==> src/rtl/mem_arb_pkg.sv <==
// Shared types and constants for the byte-serial memory port arbiter.
// Latency: n/a (declarations only).
// Backpressure: n/a.
package mem_arb_pkg;

   // Top-level sequencing: wait for a request, stream 4 bytes, respond once.
   typedef enum logic [1:0] {
      ST_IDLE = 2'd0,
      ST_XFER = 2'd1,
      ST_RESP = 2'd2
   } state_t;

   // Requester indices, also the bit positions in the arbiter request vector.
   localparam logic GNT_IF = 1'b0;
   localparam logic GNT_D  = 1'b1;

   localparam int BYTES_PER_WORD    = 4;
   localparam int MEM_DEPTH_DEFAULT = 4097;

endpackage

==> src/rtl/rr_arb2.sv <==
// Two-way round-robin arbiter; conflicts go to whoever did not win last.
// Latency: grant is combinational from req_i; history updates on accept_i.
// Backpressure: none; the winner is only remembered when the caller accepts.
module rr_arb2
   import mem_arb_pkg::*;
(
   input  logic       clk,
   input  logic       rst_n,
   input  logic [1:0] req_i,
   input  logic       accept_i,
   output logic       gnt_vld_o,
   output logic       gnt_idx_o
);

   logic last_q;

   // Pick the winner; on a tie, favour the requester that lost last time.
   always_comb begin
      gnt_vld_o = |req_i;
      gnt_idx_o = GNT_IF;
      case (req_i)
         2'b01:   gnt_idx_o = GNT_IF;
         2'b10:   gnt_idx_o = GNT_D;
         2'b11:   gnt_idx_o = ~last_q;
         default: gnt_idx_o = GNT_IF;
      endcase
   end

   // Remember the last accepted winner; starting at DATA makes fetch win the first tie.
   always_ff @(posedge clk or negedge rst_n) begin
      if (!rst_n) begin
         last_q <= GNT_D;
      end else if (accept_i) begin
         last_q <= gnt_idx_o;
      end
   end

endmodule

==> src/rtl/mem_port_arbiter.sv <==
// Shares a byte-wide memory between fetch and load/store, one 32-bit word as 4 LE beats.
// Latency: accept at edge T, beats T+1..T+4, response T+5 (range error: T+1).
// Backpressure: ready only in IDLE; responses are a one-cycle pulse with no stall.
module mem_port_arbiter
   import mem_arb_pkg::*;
#(
   parameter int AW        = 32,
   parameter int MEM_AW    = 13,
   parameter int MEM_DEPTH = MEM_DEPTH_DEFAULT
) (
   input  logic              clk,
   input  logic              rst_n,
   input  logic              if_req_valid,
   input  logic [AW-1:0]     if_req_addr,
   output logic              if_req_ready,
   output logic              if_rsp_valid,
   output logic [31:0]       if_rsp_data,
   output logic              if_rsp_err,
   input  logic              d_req_valid,
   input  logic              d_req_we,
   input  logic [AW-1:0]     d_req_addr,
   input  logic [31:0]       d_req_wdata,
   output logic              d_req_ready,
   output logic              d_rsp_valid,
   output logic [31:0]       d_rsp_data,
   output logic              d_rsp_err,
   output logic [MEM_AW-1:0] mem_addr,
   output logic              mem_we,
   output logic [7:0]        mem_wdata,
   input  logic [7:0]        mem_rdata
);

   // Highest base address whose whole word still fits inside memory.
   localparam logic [AW-1:0] LAST_BASE = AW'(MEM_DEPTH - BYTES_PER_WORD);

   state_t            state_q, state_d;
   logic [1:0]        beat_q, beat_d;
   logic              gnt_q, gnt_d;
   logic              we_q, we_d;
   logic [MEM_AW-1:0] base_q, base_d;
   logic [31:0]       wdata_q, wdata_d;
   logic [31:0]       rdata_q, rdata_d;
   logic              err_q, err_d;

   logic              arb_vld;
   logic              arb_idx;
   logic              accept;
   logic              sel_we;
   logic [AW-1:0]     sel_addr;
   logic [31:0]       sel_wdata;
   logic              in_xfer;
   logic              in_resp;

   // Only offer the arbiter a choice while idle, so requests are ignored mid-transfer.
   assign accept = (state_q == ST_IDLE) && arb_vld;

   rr_arb2 u_arb (
      .clk       (clk),
      .rst_n     (rst_n),
      .req_i     ({d_req_valid, if_req_valid}),
      .accept_i  (accept),
      .gnt_vld_o (arb_vld),
      .gnt_idx_o (arb_idx)
   );

   // Mux the winning requester's fields; fetch is always a read with no data.
   always_comb begin
      sel_we    = 1'b0;
      sel_addr  = if_req_addr;
      sel_wdata = '0;
      if (arb_idx == GNT_D) begin
         sel_we    = d_req_we;
         sel_addr  = d_req_addr;
         sel_wdata = d_req_wdata;
      end
   end

   assign if_req_ready = accept && (arb_idx == GNT_IF);
   assign d_req_ready  = accept && (arb_idx == GNT_D);

   // Next-state: latch the request on accept, walk 4 beats, then one response cycle.
   always_comb begin
      state_d = state_q;
      beat_d  = beat_q;
      gnt_d   = gnt_q;
      we_d    = we_q;
      base_d  = base_q;
      wdata_d = wdata_q;
      rdata_d = rdata_q;
      err_d   = err_q;
      case (state_q)
         ST_IDLE: begin
            if (accept) begin
               gnt_d   = arb_idx;
               we_d    = sel_we;
               base_d  = sel_addr[MEM_AW-1:0];
               wdata_d = sel_wdata;
               rdata_d = '0;
               beat_d  = '0;
               // Out-of-range words never touch memory and answer on the next cycle.
               if (sel_addr > LAST_BASE) begin
                  err_d   = 1'b1;
                  state_d = ST_RESP;
               end else begin
                  err_d   = 1'b0;
                  state_d = ST_XFER;
               end
            end
         end
         ST_XFER: begin
            if (!we_q) begin
               rdata_d[8*beat_q +: 8] = mem_rdata;
            end
            beat_d = beat_q + 2'd1;
            if (beat_q == 2'd3) begin
               state_d = ST_RESP;
            end
         end
         ST_RESP: begin
            state_d = ST_IDLE;
         end
         default: begin
            state_d = ST_IDLE;
         end
      endcase
   end

   // State and request/response registers; reset drops any transfer in flight.
   always_ff @(posedge clk or negedge rst_n) begin
      if (!rst_n) begin
         state_q <= ST_IDLE;
         beat_q  <= '0;
         gnt_q   <= GNT_D;
         we_q    <= 1'b0;
         base_q  <= '0;
         wdata_q <= '0;
         rdata_q <= '0;
         err_q   <= 1'b0;
      end else begin
         state_q <= state_d;
         beat_q  <= beat_d;
         gnt_q   <= gnt_d;
         we_q    <= we_d;
         base_q  <= base_d;
         wdata_q <= wdata_d;
         rdata_q <= rdata_d;
         err_q   <= err_d;
      end
   end

   assign in_xfer = (state_q == ST_XFER);
   assign in_resp = (state_q == ST_RESP);

   // Memory strobes exist only during beats; everything else is held at zero.
   always_comb begin
      mem_addr  = '0;
      mem_we    = 1'b0;
      mem_wdata = '0;
      if (in_xfer) begin
         mem_addr = base_q + MEM_AW'(beat_q);
         if (we_q) begin
            mem_we    = 1'b1;
            mem_wdata = wdata_q[8*beat_q +: 8];
         end
      end
   end

   // Steer the response to the requester that owns this transfer; stores return zero data.
   always_comb begin
      if_rsp_valid = in_resp && (gnt_q == GNT_IF);
      d_rsp_valid  = in_resp && (gnt_q == GNT_D);
      if_rsp_data  = if_rsp_valid ? rdata_q : 32'h0;
      d_rsp_data   = d_rsp_valid  ? rdata_q : 32'h0;
      if_rsp_err   = if_rsp_valid && err_q;
      d_rsp_err    = d_rsp_valid  && err_q;
   end

endmodule
==> config.mk <==
export PLATFORM = asap7
export DESIGN_NAME = mem_port_arbiter
export DESIGN_NICKNAME = d
export VERILOG_FILES = /design/src/rtl/mem_arb_pkg.sv /design/src/rtl/rr_arb2.sv /design/src/rtl/mem_port_arbiter.sv
export SDC_FILE = /design/constraint.sdc
export NUM_CORES = 1
export LEC_CHECK = 0
export BUFFER_PORTS_ARGS = -buffer_cell BUFx2_ASAP7_75t_R
export CAP_MARGIN = 20
export CORE_ASPECT_RATIO = 1.5
export CORE_MARGIN = 2.5
export CORE_UTILIZATION = 56
export CORNER = WC
export CTS_CLUSTER_SIZE = 8
export DETAILED_ROUTE_END_ITERATION = 12
export GPL_TIMING_DRIVEN = 0
export PLACE_DENSITY = 0.88
export SYNTH_ARGS = -nofsm -noshare
export SYNTH_HDL_FRONTEND = slang
export SYNTH_SLANG_ARGS = --single-unit
==> constraint.sdc <==
# times in ps, capacitances in fF
create_clock -name clk -period 1355 [get_ports clk]
set_input_delay 67.75 -clock clk [delete_from_list [all_inputs] [get_ports clk]]
set_output_delay 67.75 -clock clk [all_outputs]
set_load 5 [all_outputs]
==> out/metrics.cfg, run 1 <==
[power_and_ir_drop]
peakVddDrop_mv=0.580
p_leak_nw=1110
cellPowerDensity_nw_per_um2=1210
p_total_mw=0.119

[routing]
drt-pass1-iter-count=4
drt-wirelength-per-cell_um=2.20
wirelength_m2_um=627
drt-total-wl_um=2160
drt-initial-drc-count=105
wl_m4_um=367
ant_nets=0
vias=6417
wl_m3_um=1040
remaining_drc_errors=0
vias_per_cell=6.54

[setup_path]
slowest_stage=DFFASRHQNx1
rrSetupSlack_ps=898
critical_path_class=register to primary output
r2r_end=rdata_q[31]
cp_top_family=simple AND/OR/NAND/NOR gates
worstReg2RegStart=state_q[0]
cp-end-kind=primary output
r2r.worst_path.cells=7
path_buf_inv=4
cpMostUsedCell=BUFx2
cp.arrival_ps=754
startpoint_type=register
cpPeakStageDelay_ps=109
crit_fanout=10
path_cells=BUFx2, BUFx2, OR2x2, FAx1, INVx1, OR5x2, OR3x1, XOR2x2, AND2x2, BUFx2
required_ps=1287

[layout]
multiInputGateArea_um2=31.8
final_cell_count_no_fill=981
synthToLayoutAreaGrowth_pct=35.7
layout.nets=987
final_layout_size_suffix_gt1_share_pct=43.9
fill_cells=610
stdcell_area_um2=98.4
register_area_um2=31.8
antenna_cells=0

[sta]
fin_skew_ps=6.92
tightest_slew_ps=118
fin_ws_ps=534
finalCritPeriodShare_pct=60.6
max_slew_margin_pct=63.2
drv_slew=0
fmax_mhz=1220
layout_min_cycle_time_ps=821
grt_setup_unrepaired=false
hold_viol=0
setup_viol=0
totalNegativeSetupSlack_ps=0

[run]
drv_cap=0

[synth]
syn_inst=546
yosys_warnings=1
async_flop_share_pct=100
ys_top_cells_by_count=INVx1, DFFASRHQNx1, NOR2x1, BUFx2, AO32x1
syn_avg_cell_area_um2=0.133
post-synth-top-count-cell=INVx1
ys_types=31
syn-cell-area_um2=72.5
synth-seq-cells=84
synth_ff_type=DFFASRHQNx1
synth_area_leader_cell=DFFASRHQNx1
ys_seq_area_share_pct=43.9
synthTopCellsByArea=DFFASRHQNx1, NOR2x1, BUFx2, AO22x1, INVx1
synth.top_cell.area_share_pct=43.9

[global_route]
grt_pass1_vias=6042
grt.overflow.total=0
grt_util_all_layers_pct=9.43
grt_start_max_net_pins=37
grt_first_pass_wirelength_um=3310

[place]
port_buffers=200
dp.cells=931
place.gp.congestion=0.560
dpl_worst_slack_ps=636
dpl_cell_area_um2=94.3
hpwl_um=1810

[floorplan]
die_w_um=14.3
die_area_um2=271
die_h_um=18.9
num_rows=50
io_pins=201
initial_utilization_pct=58.2
design.core.area_um2=125

[hold_path]
hp-class=input port to register
min_to=base_q[0]
hold_depth=2
hold_start=d_req_addr[0]

[cts]
clk_latency_ps=93
clock-root-buffer=BUFx4
clk_pin_slew_ps=39
htreeDepth=3
cts_sinks=84
clk_path_buf_depth=2
cts_buffers=9
cts_tree=done

[status]
outcome=completed

[kinds of logic (layout without fill, tap and decap cells)]
family / after synthesis / count (layout) / share of synthesized area [%]
buffers and inverters: 157 / 409 / 12.2
AND/OR/NAND/NOR: 156 / 156 / 19.5
AO/OA/AOI/OAI: 143 / 143 / 23.1
flip-flops: 84 / 84 / 43.9
XOR/XNOR: 4 / 4 / 0.884
adder cells (fa/ha/maj): 1 / 1 / 0.281
other: 1 / 84 / 0.0603
[per-stage QoR]
stage	hold slack [ps]	util, %
finish	8.95	79.0
global route	4.22	79.0
CTS	6.42	79.0
detailed placement	81.4	75.7
global placement	92.6	75.1
floorplan	24.9	-
[layout by cell type, fill, tap and decap left out, drive strengths merged, types with 2 or more instances in the layout]
| cell | n |
|---|---|
| AND4 | 2 |
| AND5 | 2 |
| XOR2 | 4 |
| TIEHI | 84 |
| OA211 | 32 |
| OR2 | 7 |
| OR3 | 5 |
| OR5 | 5 |
| OR4 | 10 |
| BUF | 313 |
| DFFASRHQN | 84 |
| OA21 | 11 |
| AND3 | 14 |
| INV | 96 |
| AO21 | 11 |
| NOR2 | 68 |
| NAND2 | 31 |
| AND2 | 11 |
| AO32 | 34 |
| AO22 | 33 |
| AOI21 | 13 |
| OAI21 | 7 |
[worst register-to-register path, stage by stage, from the launching register on]
cell	delay, ps
DFFASRHQNx1	116
INVx1	38
BUFx2	55
AND2x2	57
INVx1	28
OAI21x1	48
AO32x1	57
BUFx2	29
[area by class of cell]
cell class / instances / share of cell area [%]
plain buffers: 66 / 4.96
clock buffers: 10 / 1.14
clock inverters: 5 / 0.444
inverters: 91 / 4.04
multi-input cells: 304 / 32.3
flip-flops and latches: 84 / 32.3
well taps: 100 / 2.96
tie cells: 84 / 3.73
repair buffers: 237 / 18.1
[registers in the layout (all words and copies together) (netlist names)]
register	flops
beat_q	2
base_q	13
state_q	2
u_arb.last_q	1
rdata_q	32
err_q	1
we_q	1
wdata_q	32
[per-layer routing]
metal / track usage, % / vias up / share of wire [%]
M6: 0 / 0 / 0
M2: 16.5 / 3325 / 29
M5: 3.86 / 0 / 6.0
M3: 19.5 / 590 / 48
M7: 0 / - / 0
M4: 6.34 / 99 / 17
M1: - / 2403 / -
[worst max-delay path by stage]
stage | cells after the start | to | startpoint
2_1_floorplan | 9 | mem_addr[9] | beat_q[0]
3_3_place_gp | 10 | mem_addr[9] | beat_q[0]
3_5_place_dp | 10 | mem_addr[9] | beat_q[0]
4_1_cts | 10 | mem_addr[9] | beat_q[0]
5_1_grt | 10 | mem_addr[12] | beat_q[0]
6_report | 10 | mem_addr[9] | beat_q[0]
[repair_timing]
item,in CTS,in global routing
setup buffers,0,0
hold buffers,35,0
hold endpoints to repair,47,0
gates resized for setup,0,0
setup endpoints to repair,0,0
[power by group]
part           internal (mW)  switching (mW)
logic                 0.0156          0.0186
registers             0.0459         0.00479
clock network         0.0134          0.0194
total                 0.0748          0.0428
No activity file was read; power rests on OpenSTA's default activity.
==> run 2: changes to the inputs <==
--- a/config.mk
+++ b/config.mk
@@ -9,12 +9,12 @@
 export CAP_MARGIN = 20
 export CORE_ASPECT_RATIO = 1.5
 export CORE_MARGIN = 2.5
-export CORE_UTILIZATION = 56
+export CORE_UTILIZATION = 47
 export CORNER = WC
 export CTS_CLUSTER_SIZE = 8
 export DETAILED_ROUTE_END_ITERATION = 12
 export GPL_TIMING_DRIVEN = 0
-export PLACE_DENSITY = 0.88
+export PLACE_DENSITY = 0.79
 export SYNTH_ARGS = -nofsm -noshare
 export SYNTH_HDL_FRONTEND = slang
 export SYNTH_SLANG_ARGS = --single-unit
==> constraint.sdc (replaced) <==
# times in ps, capacitances in fF
create_clock -name clk -period 675 [get_ports clk]
set_input_delay 33.75 -clock clk [delete_from_list [all_inputs] [get_ports clk]]
set_output_delay 33.75 -clock clk [all_outputs]
set_load 5 [all_outputs]
==> out/metrics.cfg, run 2 (synthesized netlist as in run 1, its figures left out) <==
[status]
outcome=completed

[cts]
clk_latency_ps=92  ; about the same
cts_sinks=84  ; unchanged
clk_pin_slew_ps=35  ; -4 ps
clock-root-buffer=BUFx4
clk_path_buf_depth=2  ; unchanged
cts_buffers=9  ; unchanged
htreeDepth=3  ; unchanged
cts_tree=done

[setup_path]
r2r_end=rdata_q[6]
cpPeakStageDelay_ps=104  ; -5 ps
crit_fanout=4  ; -6
cp-end-kind=primary output
startpoint_type=register
rrSetupSlack_ps=224  ; -673 ps
critical_path_class=register to primary output
r2r.worst_path.cells=7  ; unchanged
slowest_stage=DFFASRHQNx1
required_ps=641  ; -646 ps
cp.arrival_ps=626  ; -128 ps
path_cells=BUFx6f, OR2x2, FAx1, INVx2, OR5x2, OR3x1, XOR2x2, AND2x2, BUFx3
worstReg2RegStart=beat_q[0]

[floorplan]
die_area_um2=306  ; +13%
io_pins=201  ; unchanged
design.core.area_um2=150  ; +20%
initial_utilization_pct=48.4  ; -9.8 points
num_rows=55  ; +10%
die_w_um=15.1  ; +6.0%
die_h_um=20.2  ; +6.7%

[global_route]
grt_pass1_vias=6367  ; +5.4%
grt_first_pass_wirelength_um=3350  ; +1.2%
grt_start_max_net_pins=40  ; +8.1%
grt.overflow.total=0  ; unchanged
grt_util_all_layers_pct=8.50  ; -0.93 points

[power_and_ir_drop]
peakVddDrop_mv=1.03  ; +78%
cellPowerDensity_nw_per_um2=2390  ; +98%
p_leak_nw=1180  ; +6.8%

[layout]
synthToLayoutAreaGrowth_pct=42.9
final_layout_size_suffix_gt1_share_pct=47.8  ; +3.8 points
final_common_cell=BUFx2
top_regs=rdata_q: 32 flops, wdata_q: 32 flops, base_q: 13 flops
final_core_utilization_pct=69.1  ; -9.9 points
layout.nets=1050  ; +6.4%
layout_common_cells=BUFx2, INVx1, DFFASRHQNx1, TIEHIx1, NOR2x1
antenna_cells=0  ; unchanged

[sta]
hold_viol=0  ; unchanged
setup_viol=0  ; unchanged
fin_hold_ws_ps=3.25  ; -5.70 ps
fmax_mhz=1520
layout_min_cycle_time_ps=660
drv_slew=0  ; unchanged
max_slew_margin_pct=54.3  ; -8.9 points
tightest_slew_ps=146  ; +28.4 ps
finalCritPeriodShare_pct=97.7
fin_skew_ps=5.64  ; -1.28 ps

[hold_path]
min_to=base_q[10]
hp-class=input port to register
hold_depth=4  ; +2
hold_start=d_req_addr[10]

[place]
place.gp.congestion=0.571  ; +2.0%
hpwl_um=1810  ; -0.18%
port_buffers=200  ; unchanged

[routing]
vias=6634  ; +3.4%
remaining_drc_errors=0  ; unchanged
drt-total-wl_um=2220  ; +2.9%
drt-pass1-iter-count=4  ; unchanged
drt-wirelength-per-cell_um=2.11  ; -4.2%
ant_nets=0  ; unchanged
drt-initial-drc-count=100  ; -4.8%
vias_per_cell=6.29  ; -3.8%

[run]
drv_cap=0  ; unchanged

run 2: cell types whose count changed in the layout (fill, tap and decap cells not counted), sizes merged:
cell / before / now
BUF: 313 / 379
INV: 96 / 93
run 2: layout make-up:
cell class,count,area (µm²)
Buffer,65,4.88
Timing Repair Buffer,301,22.5
Tie cell,84,3.67
Multi-Input combinational cell,304,31.8
Inverter,91,3.99
Clock inverter,2,0.190
Clock buffer,13,1.57
Tap cell,110,3.21
Fill cell,759,46.3
Sequential cell,84,31.8
run 2: stage by stage:
stage          worst slack (ps)  area [µm²]  cells  power (mW)  TNS (ps)
3_5_place_dp              -6.31        94.6    941       0.170     -8.90
6_report                   15.4         104   1054       0.248         0
5_1_grt                   -4.29         104   1054       0.256     -5.55
4_1_cts                    6.64         102   1038       0.247         0
3_3_place_gp              -2.85        94.0    939       0.168     -3.93
2_1_floorplan              62.6        76.2    629       0.149         0
run 2: worst max-delay path by stage:
| stage | slack (ps) | cells past startpoint | end | from |
|---|---|---|---|---|
| 2_1_floorplan | 63 | 9 | mem_addr[9] | beat_q[0] |
| 3_5_place_dp | -6 | 10 | mem_addr[9] | beat_q[0] |
| 6_report | 15 | 9 | mem_addr[9] | beat_q[0] |
| 3_3_place_gp | -3 | 10 | mem_addr[9] | beat_q[0] |
| 5_1_grt | -4 | 9 | mem_addr[9] | beat_q[0] |
| 4_1_cts | 7 | 9 | mem_addr[9] | beat_q[0] |
run 2: repair_timing:
item	CTS	global route
setup buffers	4	6
endpoints found under the hold margin	64	10
endpoints found under the setup margin	8	3
hold buffers	79	10
pin swaps	0	4
resized for setup	3	2
run 2: power breakdown:
group	internal [mW]	switching, mW
sequential	0.0921	0.00966
clock	0.0348	0.0373
combinational	0.0346	0.0382
run 2: per-layer routing:
layer	wire (µm)	global-route usage, %
M4	337	5.18
M2	670	14.7
M3	1100	18.2
M5	117	3.30
M7	0	0
M6	0	0
run 2: worst max-delay path: cells and delay by family (launching register included):
kind	cells	cell delay, ps
and+or+nand+nor	4	228
DFF	1	104
xor gates and xnor gates	1	56
adders and majority gates	1	44
buffers and inverters	3	100
==> run 3: changes to the inputs <==
--- a/config.mk
+++ b/config.mk
@@ -9,12 +9,15 @@
 export CAP_MARGIN = 20
 export CORE_ASPECT_RATIO = 1.5
 export CORE_MARGIN = 2.5
-export CORE_UTILIZATION = 47
+export CORE_UTILIZATION = 48
 export CORNER = WC
+export CTS_BUF_LIST = BUFx8_ASAP7_75t_R
 export CTS_CLUSTER_SIZE = 8
 export DETAILED_ROUTE_END_ITERATION = 12
 export GPL_TIMING_DRIVEN = 0
-export PLACE_DENSITY = 0.79
+export MAX_ROUTING_LAYER = M5
+export PLACE_DENSITY = 0.8
+export SKIP_CTS_REPAIR_TIMING = 1
 export SYNTH_ARGS = -nofsm -noshare
 export SYNTH_HDL_FRONTEND = slang
 export SYNTH_SLANG_ARGS = --single-unit
==> out/metrics.cfg, run 3 (synthesized netlist as in run 1, its figures left out) <==
[status]
outcome=completed

[power_and_ir_drop]
cellPowerDensity_nw_per_um2=2550  ; +6.6%
p_leak_nw=1140  ; -3.9%
peakVddDrop_mv=1.16  ; +12%

[routing]
wirelength_m2_um=660  ; -1.5%
ant_nets=0  ; unchanged
wl_m4_um=343  ; +1.8%
drt-initial-drc-count=88  ; -12%
remaining_drc_errors=0  ; unchanged
wl_m3_um=1060  ; -3.2%
vias_per_cell=6.34  ; +0.71%
drt-total-wl_um=2190  ; -1.8%
drt-wirelength-per-cell_um=2.19  ; +3.6%
vias=6339  ; -4.4%
drt-pass1-iter-count=4  ; unchanged

[sta]
hold_viol=0  ; unchanged
fmax_mhz=1520  ; +0.45%
fin_ws_ps=18.3  ; +2.93 ps
fin_skew_ps=4.34  ; -1.30 ps
max_slew_margin_pct=61.1  ; +6.8 points
setup_viol=0  ; unchanged
layout_min_cycle_time_ps=657  ; -2.93 ps
finalCritPeriodShare_pct=97.3  ; -0.43 points
drv_slew=0  ; unchanged
tightest_slew_ps=125  ; -21.6 ps
grt_setup_unrepaired=false

[cts]
cts_tree=done
clk_latency_ps=77  ; -15 ps
cts_buffers=9  ; unchanged
clk_path_buf_depth=2  ; unchanged
clk_pin_slew_ps=26  ; -9 ps
cts_sinks=84  ; unchanged
clock-root-buffer=BUFx8
htreeDepth=3  ; unchanged

[layout]
antenna_cells=0  ; unchanged
final_common_cell=BUFx2
layout.nets=995  ; -5.2%
layout_common_cells=BUFx2, INVx1, DFFASRHQNx1, TIEHIx1, NOR2x1
synthToLayoutAreaGrowth_pct=38.3
final_layout_size_suffix_gt1_share_pct=44.5  ; -3.3 points
final_cell_count_no_fill=1000  ; -5.1%
final_core_utilization_pct=67.6  ; -1.5 points
top_regs=rdata_q: 32 flops, wdata_q: 32 flops, base_q: 13 flops

[place]
hpwl_um=1840  ; +1.9%
port_buffers=200  ; unchanged
place.gp.congestion=0.597  ; +4.6%
dp.cells=941  ; unchanged
dpl_worst_slack_ps=-14.7  ; -8.37 ps

[setup_path]
startpoint_type=register
required_ps=641  ; about the same
r2r.worst_path.cells=7  ; unchanged
critical_path_class=register to primary output
rrSetupSlack_ps=217  ; -7 ps
r2r_end=rdata_q[31]
worstReg2RegStart=state_q[0]
cp-end-kind=primary output
crit_fanout=5  ; +1
cp.arrival_ps=623  ; -3 ps

[floorplan]
io_pins=201  ; unchanged
die_h_um=20.1  ; -0.79%
num_rows=55  ; unchanged
die_w_um=15.0  ; -0.70%
initial_utilization_pct=48.9  ; +0.52 points
design.core.area_um2=148  ; -1.1%
die_area_um2=302  ; -1.5%

[run]
drv_cap=0  ; unchanged

[global_route]
grt_util_all_layers_pct=10.9  ; +2.4 points
grt.overflow.total=0  ; unchanged
grt_pass1_vias=5927  ; -6.9%
grt_start_max_net_pins=37  ; -7.5%
grt_first_pass_wirelength_um=3240  ; -3.1%

[hold_path]
hp-class=input port to async pin

-- run 3: cell count changes in the layout (fill, tap and decap cells not counted), moves of 2 or more --
cell / change
INVx4: +2
BUFx4: -9
BUFx10: -2
BUFx2: -55
BUFx8: +8
-- run 3: final cells by class --
cell class | instances | area (µm²)
Buffer | 65 | 4.88
Clock buffer | 9 | 1.57
Clock inverter | 7 | 0.846
Fill cell | 756 | 48.1
Inverter | 91 | 3.99
Multi-Input combinational cell | 304 | 31.8
Sequential cell | 84 | 31.8
Tap cell | 110 | 3.21
Tie cell | 84 | 3.67
Timing Repair Buffer | 246 | 18.5
-- run 3: routing by layer --
metal / GRT usage [%] / up-vias / share of wire [%]
M1: - / 2420 / -
M3: 17.2 / 530 / 49
M2: 15.0 / 3290 / 30
M4: 5.56 / 99 / 16
M7: - / - / 0
M5: 3.29 / 0 / 5.4
M6: - / 0 / 0
-- run 3: stage by stage --
step           area (µm²)  hold WS (ps)  power [mW]  setup TNS (ps)
6_report              100          3.96       0.256               0
5_1_grt               100          1.35       0.264               0
4_1_cts              97.0         -37.5       0.253            -509
3_5_place_dp         94.6          51.3       0.170           -32.6
3_3_place_gp         94.0          68.4       0.167           -10.6
2_1_floorplan        76.2         -9.09       0.149               0
-- run 3: how the worst max path moves through the flow --
| stage | end | startpoint | cells past startpoint | slack (ps) |
|---|---|---|---|---|
| detailed placement | mem_addr[12] | beat_q[0] | 10 | -15 |
| global route | mem_addr[9] | beat_q[0] | 9 | 1 |
| CTS | mem_addr[12] | beat_q[0] | 10 | -103 |
| global placement | mem_addr[9] | beat_q[0] | 10 | -6 |
| finish | mem_addr[9] | beat_q[0] | 9 | 18 |
| floorplan | mem_addr[9] | beat_q[0] | 9 | 63 |
-- run 3: power breakdown --
part	total [mW]	internal (mW)	switching, mW	leakage (nW)
Clock	0.0836	0.0400	0.0436	39.8
Sequential	0.102	0.0925	0.00979	172
Combinational	0.0698	0.0317	0.0372	923
-- run 3: worst max-delay path, stage by stage, from the launching register on --
cell and delay [ps]:
DFFASRHQNx1 108, BUFx6f 40, OR2x2 37, FAx1 48, INVx2 34, OR5x2 98, OR3x1 61, XOR2x2 56
AND2x2 28, BUFx3 34
